===== src/rtl/ifetch_mem_bridge.sv =====
// Instruction fetch bridge: range-checked word fetches served from a single-port
// synchronous SRAM, with a fixed-latency tracking pipeline and an in-order response FIFO.
module ifetch_mem_bridge #(
  parameter int unsigned             C_BUS_SZX     = 5,
  parameter int unsigned             C_BUS_SZ      = 2**C_BUS_SZX,
  parameter int unsigned             C_MEM_LAT     = 1,
  parameter int unsigned             C_RSP_DEPTH_X = 2,
  parameter logic [C_BUS_SZ-1:0]     C_ADDR_BASE   = '0,
  parameter int unsigned             C_ADDR_SIZE_X = 12
) (
  input  logic                       clk_i,
  input  logic                       reset_i,
  input  logic                       clk_en_i,
  output logic                       ireqready_o,
  input  logic                       ireqvalid_i,
  input  logic [1:0]                 ireqhpl_i,
  input  logic [C_BUS_SZ-1:0]        ireqaddr_i,
  input  logic                       irspready_i,
  output logic                       irspvalid_o,
  output logic                       irsprerr_o,
  output logic [C_BUS_SZ-1:0]        irspdata_o,
  output logic                       mem_ce_o,
  output logic                       mem_en_o,
  output logic [C_ADDR_SIZE_X-3:0]   mem_addr_o,
  input  logic [C_BUS_SZ-1:0]        mem_rdata_i
);

  localparam int unsigned DEPTH = 2**C_RSP_DEPTH_X;
  localparam logic [C_RSP_DEPTH_X:0] FULL_LVL = {1'b1, {C_RSP_DEPTH_X{1'b0}}};
  localparam logic [C_RSP_DEPTH_X:0] ONE      = {{C_RSP_DEPTH_X{1'b0}}, 1'b1};

  logic [C_RSP_DEPTH_X:0]   level_q;
  logic [C_RSP_DEPTH_X:0]   wr_ptr, rd_ptr;
  logic [C_RSP_DEPTH_X-1:0] wr_idx, rd_idx;
  logic [C_MEM_LAT-1:0]     pipe_vld, pipe_err;
  logic [C_BUS_SZ-1:0]      data_mem [DEPTH];
  logic [DEPTH-1:0]         err_mem;

  logic accept, err, misaligned, out_of_range, bad_hpl;
  logic push, pop, empty, full;

  // Base is window-aligned, so range check reduces to matching the bits above the window.
  assign misaligned   = |ireqaddr_i[1:0];
  assign out_of_range = (ireqaddr_i >> C_ADDR_SIZE_X) != (C_ADDR_BASE >> C_ADDR_SIZE_X);
  assign bad_hpl      = (ireqhpl_i == 2'b10);
  assign err          = misaligned | out_of_range | bad_hpl;

  assign ireqready_o = clk_en_i & ~reset_i & (level_q != FULL_LVL);
  assign accept      = clk_en_i & ireqvalid_i & ireqready_o;

  assign mem_ce_o   = clk_en_i;
  assign mem_en_o   = accept & ~err;
  assign mem_addr_o = reset_i ? '0 : ireqaddr_i[C_ADDR_SIZE_X-1:2];

  assign wr_idx      = wr_ptr[C_RSP_DEPTH_X-1:0];
  assign rd_idx      = rd_ptr[C_RSP_DEPTH_X-1:0];
  assign empty       = (wr_ptr == rd_ptr);
  assign full        = ((wr_ptr ^ rd_ptr) == FULL_LVL);
  assign push        = clk_en_i & pipe_vld[C_MEM_LAT-1];
  assign pop         = clk_en_i & ~empty & irspready_i;

  assign irspvalid_o = ~empty;
  assign irsprerr_o  = ~empty & err_mem[rd_idx];
  assign irspdata_o  = data_mem[rd_idx];

  always_ff @(posedge clk_i or posedge reset_i) begin
    if (reset_i) begin
      level_q  <= '0;
      pipe_vld <= '0;
      pipe_err <= '0;
      wr_ptr   <= '0;
      rd_ptr   <= '0;
    end else if (clk_en_i) begin
      if (accept && !pop)
        level_q <= level_q + ONE;
      else if (!accept && pop)
        level_q <= level_q - ONE;
      pipe_vld[0] <= accept;
      pipe_err[0] <= err;
      for (int unsigned i = 1; i < C_MEM_LAT; i++) begin
        pipe_vld[i] <= pipe_vld[i-1];
        pipe_err[i] <= pipe_err[i-1];
      end
      if (push)
        wr_ptr <= wr_ptr + ONE;
      if (pop)
        rd_ptr <= rd_ptr + ONE;
    end
  end

  // Storage needs no reset: pointers alone decide what is visible.
  always_ff @(posedge clk_i) begin
    if (push) begin
      data_mem[wr_idx] <= pipe_err[C_MEM_LAT-1] ? '0 : mem_rdata_i;
      err_mem[wr_idx]  <= pipe_err[C_MEM_LAT-1];
    end
  end

  a_no_overflow: assert property (@(posedge clk_i) disable iff (reset_i) push |-> !full);

endmodule


===== config.mk =====
export PLATFORM = asap7
export DESIGN_NAME = ifetch_mem_bridge
export DESIGN_NICKNAME = d
export VERILOG_FILES = /design/src/rtl/ifetch_mem_bridge.sv
export SDC_FILE = /design/constraint.sdc
export NUM_CORES = 1
export LEC_CHECK = 0
export ABC_AREA = 1
export BUFFER_PORTS_ARGS = -buffer_cell BUFx2_ASAP7_75t_R
export CAP_MARGIN = 40
export CORE_UTILIZATION = 52
export CORNER = WC
export CTS_CLUSTER_SIZE = 28
export DETAILED_ROUTE_END_ITERATION = 8
export PLACE_DENSITY = 0.81
export SYNTH_ARGS = -nofsm -noshare
export SYNTH_HDL_FRONTEND = slang
export SYNTH_SLANG_ARGS = --single-unit
export TNS_END_PERCENT = 10

===== constraint.sdc =====
# times in ps, capacitances in fF
create_clock -name clk_i -period 470 [get_ports clk_i]
set_clock_uncertainty 10 [all_clocks]
set_input_delay 70.5 -clock clk_i [delete_from_list [all_inputs] [get_ports clk_i]]
set_output_delay 70.5 -clock clk_i [all_outputs]
set_load 5 [all_outputs]

==> summary.md, run 1 <==
| Metric | Value |
|---|---|
| Die Width | 15.9 um |
| Fin area | 122 um2 |
| Initial drt markers | 228 |
| Maximum vdd drop | 3340 uV |
| Post-Layout Cell Count | 1141 |
| Slew Limit Fails | 0 |
| Place WS | 2.98 ps |
| Area occupied by multi-input gates | 45.8 um2 |
| GP Congestion | 0.559 |
| Shortest period the worst path allows | 528 ps |
| CP Class | register to output pin |
| IO Pins | 118 |
| H-tree depth | 4 |
| Worst slew pin tran | 185 ps |
| Antenna Violating Nets Remaining | 0 |
| Reg power frac | 0.281 |
| Crit-path cells | BUFx3 -> BUFx12f -> AO21x1 -> AO21x1 -> NAND2x1 -> BUFx3 |
| WL M3 | 1.02 mm |
| RSZ-0062 raised after global routing | yes |
| Post-synthesis cell count | 851 |
| Slowest stage cell on the critical path | DFFASRHQNx1 |
| Net Sw Frac | 0.371 |
| Logic gate share of total power | 0.503 |
| Core Footprint | 191 um2 |
| DRT Wirelength | 2.15 mm |
| Int Pwr | 0.000753 W |
| Share of cells above drive strength 1 | 0.299 |
| Post-DP HPWL | 1.42 mm |
| Die Y-Extent | 15.9 um |
| Drt pass-1 iters | 4 |
| Initial core utilization | 0.527 |
| Die ar. | 254 um2 |
| Via/cell ratio | 6.70 |
| Largest net degree at the start of global routing | 34 |
| Critical path launch point type | register |
| Reg area | 42.7 um2 |
| Net Sw Power | 0.000445 W |
| Final Util | 0.641 |
| Hold WC Path Type | input pin to register |
| Placed Cells | 1057 |
| Worst Path Required | 390 ps |
| Critical path depth in cells | 6 |
| Tot Pwr | 0.00120 W |
| Synth async-reset ratio | 0.0769 |
| Worst reg2reg path depth | 11 |
| Clock Latency Late Sink | 123 ps |
| Mapped Area | 101 um2 |
| Final Setup Violations | 37 |
| Tcrit/Tclk final | 1.12 |
| Worst Setup Slack, final | -57.5 ps |
| Row count | 51 |
| Clock Tree Buf Depth | 2 |
| PwrDens | 9800 nW/um2 |
| Layout overhead on the synthesized area | 21.5% |
| Syn. warnings | 1 |
| Crit-path max cell delay | 107 ps |
| Sinks on Clock Net | 143 |
| Crit path buffers/inverters | 3 |
| M2 WL | 800 um |
| Synthesized area per cell | 0.118 um2 |
| Leakage | 1620 nW |
| WL/cell | 1.89 um |
| DRC errors left | 0 |
| Placed instance area | 111 um2 |
| Critical Path Fanout Max | 15 |
| Synthesis-stage register bit count | 143 |
| Hold path cells | 4 |
| Max frequency | 1.90 GHz |
| I/O Buffers | 117 |
| Clock Root Buffer | BUFx4 |
| Synth unique cells | 29 |
| M4 Routed Length | 265 um |
| Critical path arrival | 447 ps |
| Commonest cells after routing, fill and taps aside | AO21x1 (231), BUFx2 (138), INVx1 (137) |
| First-pass GRT wire length | 3.44 mm |
| Total grt overflow | 0 |
| Overall fraction of global-route tracks in use | 0.106 |
| Max transition margin | 0.423 |
| # Max-Cap Violations | 0 |
| Commonest non-fill, non-tap cell in the layout | AO21x1 |
| Final #Nets | 1099 |
| CTS Buf Count | 17 |
| Vias in the first global route | 7360 |
| Final hold vios | 0 |
| Failing checks | setup timing |
| CTS tree | done |
| Fillers | 988 |
| Diode count | 0 |
| Status | finished, violations left |
| Top_reg_cell synth | DFFHQNx1 |
| Crit-path leading delay family | buffers and inverters |
| Register clock-pin slew on the reported worst setup and hold paths | 22 ps |
| Crit path capture type | output pin |
| Sequential fraction of the synthesis area | 0.423 |
| Via count | 7647 |
| Clk network pwr share | 0.216 |
worst register-to-register path, stage by stage, from the launching register on:
cell and delay, ps:
DFFASRHQNx1 107, BUFx3 47, BUFx6f 28, XOR2x1 26, NOR2x2 30, AOI21x1 29
NOR2x1 25, FAx1 67, INVx1 34, AOI21x1 30, NOR3x1 26, NOR2x1 19
cell usage after synthesis, types with 2 or more instances:
cell         number  area (um2)
XOR2x2            4       0.642
XNOR2x2           4       0.642
NOR2x2            2       0.292
NOR2x1           13        1.14
INVx1           141        6.17
BUFx3             6       0.525
AND3x1          133        11.6
DFFASRHQNx1      11        4.17
BUFx6f           14        2.04
OAI21x1           4       0.467
INVx2             5       0.292
AND2x2           12        1.05
NAND2x1          38        3.32
XOR2x1            3       0.525
AO21x2           34        3.47
DFFHQNx1        132        38.5
AOI21x1           5       0.583
AO21x1          231        20.2
BUFx2            45        3.28
OR4x1             5       0.510
flip-flops by register name (all words and copies together) (netlist names):
name,count
data_mem,128
err_mem,4
level_q,3
rd_ptr,3
wr_ptr,3
pipe_err,1
pipe_vld,1
cell type report:
class                   instances  area share
multi-input cells             495       0.374
tie cells                      11     0.00393
inverters                     147      0.0553
flip-flops and latches        143       0.348
repair buffers                211       0.153
repair inverters                1    0.000715
clock buffers                  23      0.0343
clock inverters                 8     0.00536
well taps                     102      0.0243
metal layers:
metal	share of wire	global-route usage
M7	0	0
M3	0.47	0.212
M2	0.37	0.242
M4	0.12	0.0366
M5	0.031	0.0264
M6	0	0
logic make-up (layout without fill, tap and decap cells):
family	after synthesis	after routing	share of synthesized area
other cells	1	11	0.000434
compound gates	275	275	0.247
flops	143	143	0.423
buf+inv	212	390	0.123
xor+xnor	12	12	0.0197
fa+ha+maj	1	1	0.00203
simple gates	207	207	0.185
power groups by stage:
| stage | logic (W) | registers [W] | clock network [W] |
|---|---|---|---|
| after floorplan | 0.000401 | 0.000349 | 0 |
| after global placement | 0.000508 | 0.000346 | 0 |
| after detailed placement | 0.000510 | 0.000346 | 0 |
| after CTS | 0.000600 | 0.000337 | 0.000261 |
| after global routing | 0.000627 | 0.000339 | 0.000270 |
| final | 0.000603 | 0.000337 | 0.000259 |
final timing paths:
check                                 start              to  slack, ps
worst max register to register    rd_ptr[1]      level_q[2]        -41
worst min register to register     pipe_vld        pipe_vld         84
worst max-delay path              rd_ptr[1]  irspdata_o[19]        -58
min in group asynchronous           reset_i      level_q[1]         19
max in group asynchronous           reset_i       rd_ptr[1]        373
worst min-delay path            ireqvalid_i        pipe_vld          4
metrics by stage:
step                      hold slack (ps)  TNS [ps]
after floorplan                      52.4     -12.8
after global routing                 1.55     -2400
after global placement               82.8         0
after CTS                            3.29     -1828
after detailed placement             85.9         0
final                                4.31     -1824
repair_timing:
action / 4_1_cts / 5_1_grt
gates resized for setup: 99 / 4
setup endpoints to repair: 34 / 39
gates cloned: 6 / 0
pin swaps: 1 / 5
hold endpoints to repair: 123 / 0
setup buffers: 12 / 1
hold buffers: 34 / 0
No activity file was read; power rests on OpenSTA's default activity.
==> run 2: changes to the inputs <==
--- a/config.mk
+++ b/config.mk
@@ -8,6 +8,7 @@
 export ABC_AREA = 1
 export BUFFER_PORTS_ARGS = -buffer_cell BUFx2_ASAP7_75t_R
 export CAP_MARGIN = 40
+export CORE_MARGIN = 1.5
 export CORE_UTILIZATION = 52
 export CORNER = WC
 export CTS_CLUSTER_SIZE = 28
==> summary.md, run 2 (synthesized netlist as in run 1, its figures left out) <==
| Metric | Value |
|---|---|
| Status | finished, violations left |
| Failing checks | setup timing |
| Placed instance area | 110 um2 (-0.76%) |
| Slew Limit Fails | 0 (unchanged) |
| Final Hold Slack | 3.87 ps (-0.442 ps) |
| DRC errors left | 0 (unchanged) |
| Clock Root Buffer | BUFx4 |
| Clock Tree Buf Depth | 2 (unchanged) |
| Commonest cells after routing, fill and taps aside | AO21x1 (231), INVx1 (137), BUFx2 (134) |
| Clock Latency Late Sink | 123 ps (about the same) |
| Placed Cells | 1049 (-0.76%) |
| Int Pwr | 0.000807 W (+7.2%) |
| Final Setup Violations | 36 (-2.7%) |
| Fin area | 123 um2 (+0.16%) |
| Vias in the first global route | 7159 (-2.7%) |
| Critical Path Fanout Max | 10 (-5) |
| Place WS | 11.7 ps (+8.69 ps) |
| Clk network pwr share | 0.260 (+0.044) |
| Initial core utilization | 0.527 (unchanged) |
| Final #Nets | 1085 (-1.3%) |
| Largest register FFs | 128 (unchanged) |
| Critical path arrival | 453 ps (+6 ps) |
| I/O Buffers | 117 (unchanged) |
| Layout overhead on the synthesized area | 21.7% |
| H-tree depth | 4 (unchanged) |
| Die Width | 16.9 um (+6.3%) |
| Post-Layout Cell Count | 1128 (-1.1%) |
| Fillers | 990 (+0.20%) |
| Post-DP HPWL | 1.43 mm (+0.44%) |
| CTS tree | done |
| # Max-Cap Violations | 0 (unchanged) |
| CP Class | register to output pin |
| Largest regs | data_mem (128), err_mem (4) |
| Critical path launch point type | register |
| Initial drt markers | 236 (+3.5%) |
| Worst slew pin tran | 188 ps (+3.57 ps) |
| Worst Setup Slack, final | -63.5 ps (-5.93 ps) |
| Die Y-Extent | 16.9 um (+6.3%) |
| Share of cells above drive strength 1 | 0.290 (-0.00888) |
| Logic gate share of total power | 0.471 (-0.032) |
| Hold WC Path Type | input pin to register |
| IO Pins | 118 (unchanged) |
| DRT Wirelength | 2.17 mm (+0.79%) |
| WL/cell | 1.92 um (+2.0%) |
| Diode count | 0 (unchanged) |
| Max transition margin | 0.412 (-0.0112) |
| Net Sw Frac | 0.355 (-0.0158) |
| Register clock-pin slew on the reported worst setup and hold paths | 23 ps (about the same) |
| Reg with most FFs | data_mem |
| Tcrit/Tclk final | 1.14 (+0.0126) |
| Drt pass-1 iters | 4 (unchanged) |
| Sinks on Clock Net | 143 (unchanged) |
| Total grt overflow | 0 (unchanged) |
| PwrDens | 10200 nW/um2 (+4.4%) |
| Via count | 7627 (-0.26%) |
| Crit path capture type | output pin |
| Final hold vios | 0 (unchanged) |
| Net Sw Power | 0.000445 W (about the same) |
| Core Footprint | 191 um2 (unchanged) |
| First-pass GRT wire length | 3.44 mm (about the same) |
| CTS Buf Count | 17 (unchanged) |
| Row count | 51 (unchanged) |
| Maximum vdd drop | 3500 uV (+4.9%) |
| GP Congestion | 0.535 (-4.3%) |
| Shortest period the worst path allows | 533 ps (+5.93 ps) |
| Leakage | 1610 nW (-0.77%) |
| Overall fraction of global-route tracks in use | 0.0921 (-0.0138) |
| Antenna Violating Nets Remaining | 0 (unchanged) |
| Commonest non-fill, non-tap cell in the layout | AO21x1 |
| Worst Path Required | 390 ps (about the same) |
| Via/cell ratio | 6.76 (+0.89%) |
| Max frequency | 1.87 GHz (-1.1%) |
| Reg power frac | 0.269 (-0.012) |
| Die ar. | 286 um2 (+13%) |
| RSZ-0062 raised after global routing | yes |
| Largest net degree at the start of global routing | 73 (+110%) |
## run 2: changes by cell type in the layout (fill, tap and decap cells not counted), sizes merged
cell / before / now
BUF: 234 / 224
CKINVDC: 0 / 1
INV: 156 / 152
## run 2: layout make-up
| class | count | area (um2) | area share |
|---|---|---|---|
| Multi-Input combinational cell | 495 | 45.8 | 0.374 |
| Sequential cell | 143 | 42.7 | 0.348 |
| Tap cell | 102 | 2.97 | 0.0243 |
| Inverter | 147 | 6.74 | 0.0549 |
| Tie cell | 11 | 0.481 | 0.00392 |
| Timing Repair Buffer | 198 | 17.4 | 0.142 |
| Clock inverter | 6 | 0.773 | 0.00630 |
| Clock buffer | 26 | 5.77 | 0.0471 |
## run 2: per-stage QoR
stage               total power, W  setup TNS (ps)   util
global route               0.00129           -2656  0.642
CTS                        0.00125           -2057  0.640
floorplan                 0.000750           -12.8      -
finish                     0.00125           -1953  0.642
global placement          0.000857               0  0.577
detailed placement        0.000859               0  0.577
## run 2: worst max-delay path: stages, from the launching register on
cell and delay, ps:
DFFASRHQNx1 106, BUFx6f 41, INVx6 16, BUFx6f 34, AO21x1 35, AO21x1 38
NAND2x1 20, BUFx3 36
## run 2: what timing repair did
action,in CTS,in global routing
endpoints found under the hold margin,128,0
gates resized for setup,75,3
endpoints found under the setup margin,34,37
pin swaps,8,2
setup buffers,8,1
cloned,3,1
hold buffers,34,0
## run 2: power groups by stage
stage          sequential (W)  combinational (W)  clock (W)
2_1_floorplan        0.000349           0.000401          0
4_1_cts              0.000337           0.000587   0.000327
3_3_place_gp         0.000346           0.000511          0
5_1_grt              0.000339           0.000617   0.000338
3_5_place_dp         0.000346           0.000512          0
6_report             0.000337           0.000590   0.000326
## run 2: path summary, 6_finish.rpt
kind | start | to | slack, ps | depth (start not counted)
setup / recovery | rd_ptr[1] | irspdata_o[8] | -63 | 7
hold / removal | ireqvalid_i | pipe_vld | 4 | 4
max in group asynchronous | reset_i | rd_ptr[0] | 368 | 3
hold reg to reg | pipe_vld | pipe_vld | 83 | 1
setup reg to reg | rd_ptr[1] | level_q[2] | -8 | 10
min in group asynchronous | reset_i | level_q[1] | 23 | 3
## run 2: layer usage
| metal | vias to the layer above | GRT usage | wire length [um] |
|---|---|---|---|
| M1 | 3077 | - | - |
| M2 | 3925 | 0.213 | 806 |
| M3 | 542 | 0.180 | 1030 |
| M4 | 83 | 0.0333 | 272 |
| M5 | 0 | 0.0236 | 66 |
| M6 | 0 | 0 | 0 |
| M7 | - | 0 | 0 |
==> run 3: changes to the inputs <==
--- a/config.mk
+++ b/config.mk
@@ -13,7 +13,7 @@
 export CORNER = WC
 export CTS_CLUSTER_SIZE = 28
 export DETAILED_ROUTE_END_ITERATION = 8
-export PLACE_DENSITY = 0.81
+export PLACE_DENSITY = 0.84
 export SYNTH_ARGS = -nofsm -noshare
 export SYNTH_HDL_FRONTEND = slang
 export SYNTH_SLANG_ARGS = --single-unit
==> summary.md, run 3 (synthesized netlist as in run 1, its figures left out) <==
| Metric | Value |
|---|---|
| Failing checks | setup timing |
| Final Hold Slack | 18.3 ps (+14.4 ps) |
| Commonest non-fill, non-tap cell in the layout | AO21x1 |
| I/O Buffers | 117 (unchanged) |
| Maximum vdd drop | 3670 uV (+4.8%) |
| Register clock-pin slew on the reported worst setup and hold paths | 25 ps (+2 ps) |
| Place WS | 21.1 ps (+9.40 ps) |
| Vias in the first global route | 7257 (+1.4%) |
| Top cell by count, worst path | AO21x1 |
| Largest register FFs | 128 (unchanged) |
| Final Setup Violations | 36 (unchanged) |
| Drt pass-1 iters | 4 (unchanged) |
| Slowest stage cell on the critical path | DFFASRHQNx1 |
| # Max-Cap Violations | 0 (unchanged) |
| Diode count | 0 (unchanged) |
| WL M3 | 1.05 mm (+1.9%) |
| Max frequency | 1.89 GHz (+0.70%) |
| Largest net degree at the start of global routing | 56 (-23%) |
| Die Y-Extent | 16.9 um (unchanged) |
| Share of cells above drive strength 1 | 0.294 (+0.00344) |
| PwrDens | 10300 nW/um2 (+0.27%) |
| Largest regs | data_mem (128), err_mem (4) |
| GP Congestion | 0.548 (+2.4%) |
| Crit-path cells | BUFx6f -> INVx8 -> BUFx12f -> AO21x1 -> AO21x1 -> NAND2x1 -> BUFx3 |
| Initial drt markers | 146 (-38%) |
| Reg area | 42.7 um2 (unchanged) |
| Layout overhead on the synthesized area | 21.9% |
| Tot Pwr | 0.00126 W (+0.49%) |
| Clock Tree Buf Depth | 2 (unchanged) |
| Die ar. | 286 um2 (unchanged) |
| Commonest cells after routing, fill and taps aside | AO21x1 (231), INVx1 (137), BUFx2 (136) |
| CP Class | register to output pin |
| Critical Path Fanout Max | 13 (+3) |
| Worst Setup Slack, final | -59.7 ps (+3.71 ps) |
| Clock Latency Late Sink | 127 ps (+3 ps) |
| Worst slew pin tran | 197 ps (+8.40 ps) |
| Post-DP HPWL | 1.40 mm (-2.1%) |
| Area occupied by multi-input gates | 45.9 um2 (+0.13%) |
| Clock Root Buffer | BUFx4 |
| Final hold vios | 0 (unchanged) |
| Sinks on Clock Net | 143 (unchanged) |
| Core Footprint | 191 um2 (unchanged) |
| Worst Path Required | 390 ps (about the same) |
| Slew Limit Fails | 0 (unchanged) |
| Shortest period the worst path allows | 530 ps (-3.71 ps) |
| Crit-path max cell delay | 95 ps (-10 ps) |
| DRT Wirelength | 2.22 mm (+2.1%) |
| Hold WC Path Type | input pin to register |
| Via/cell ratio | 6.81 (+0.73%) |
| Final #Nets | 1090 (+0.46%) |
| Critical path arrival | 449 ps (-4 ps) |
| M4 Routed Length | 317 um (+17%) |
| Die Width | 16.9 um (unchanged) |
| M2 WL | 780 um (-3.2%) |
| Crit path capture type | output pin |
| Status | finished, violations left |
| Overall fraction of global-route tracks in use | 0.0945 (+0.00235) |
| CTS Buf Count | 17 (unchanged) |
| Tcrit/Tclk final | 1.13 (-0.00790) |
| DRC errors left | 0 (unchanged) |
| IO Pins | 118 (unchanged) |
| Total grt overflow | 0 (unchanged) |
| Fillers | 941 (-4.9%) |
| CTS tree | done |
| Critical path launch point type | register |
| Max transition margin | 0.385 (-0.0262) |
| Reg with most FFs | data_mem |
| Leakage | 1620 nW (+0.68%) |
| WL/cell | 1.96 um (+1.6%) |
| Initial core utilization | 0.527 (unchanged) |
| RSZ-0062 raised after global routing | yes |
| First-pass GRT wire length | 3.51 mm (+2.1%) |
| Via count | 7717 (+1.2%) |
| Antenna Violating Nets Remaining | 0 (unchanged) |
| Row count | 51 (unchanged) |
| H-tree depth | 4 (unchanged) |
-- run 3: cell type report --
class / count / area share
sequential: 143 / 0.347
clock buffer: 25 / 0.0458
inverter: 147 / 0.0548
tie: 11 / 0.00392
clock inverter: 7 / 0.00522
tap: 102 / 0.0242
timing repair buffer: 203 / 0.145
multi-input combinational: 495 / 0.374
-- run 3: path summary, 6_finish.rpt --
kind / start / endpoint / slack [ps] / cells after the start
min in group asynchronous: reset_i / pipe_err / 19 / 3
worst min register to register: data_mem[2][27] / data_mem[2][27] / 89 / 2
worst max-delay path: rd_ptr[0] / irspdata_o[20] / -60 / 7
max in group asynchronous: reset_i / rd_ptr[1] / 372 / 3
worst min-delay path: mem_rdata_i[24] / data_mem[1][24] / 18 / 4
worst max register to register: rd_ptr[0] / level_q[2] / -12 / 11
-- run 3: report_power, final --
group / leakage, nW / total [W] / switching (W) / internal [W]
Combinational: 1130 / 0.000599 / 0.000316 / 0.000282
Clock: 129 / 0.000322 / 0.000117 / 0.000205
Sequential: 364 / 0.000339 / 0.0000179 / 0.000320
-- run 3: critical path: cells and delay by family (launching register included) --
family,cells,cell delay [ps]
AO/OA/AOI/OAI,2,72
buffers and inverters,4,129
AND/OR/NAND/NOR,1,20
flip-flops,1,95
-- run 3: repair_timing --
item / in CTS / in global routing
pin swaps: 4 / 3
endpoints found under the hold margin: 128 / 0
setup buffers: 12 / 0
hold buffers: 36 / 0
gates resized for setup: 87 / 5
endpoints found under the setup margin: 35 / 39
gates cloned: 4 / 1
-- run 3: layer usage --
layer	share of wire	vias up	global-route usage
M7	0	-	0
M6	0	0	0
M5	0.032	0	0.0215
M4	0.14	82	0.0414
M3	0.47	574	0.188
M2	0.35	3976	0.210
M1	-	3085	-
-- run 3: per-stage QoR --
step / cell area, um2 / utilization / instances / setup TNS, ps
final: 123 / 0.643 / 1133 / -1802
after detailed placement: 110 / 0.576 / 1048 / 0
after floorplan: 101 / - / 861 / -12.8
after global placement: 110 / 0.576 / 1048 / 0
after global routing: 123 / 0.643 / 1133 / -2474
after CTS: 123 / 0.642 / 1132 / -1702
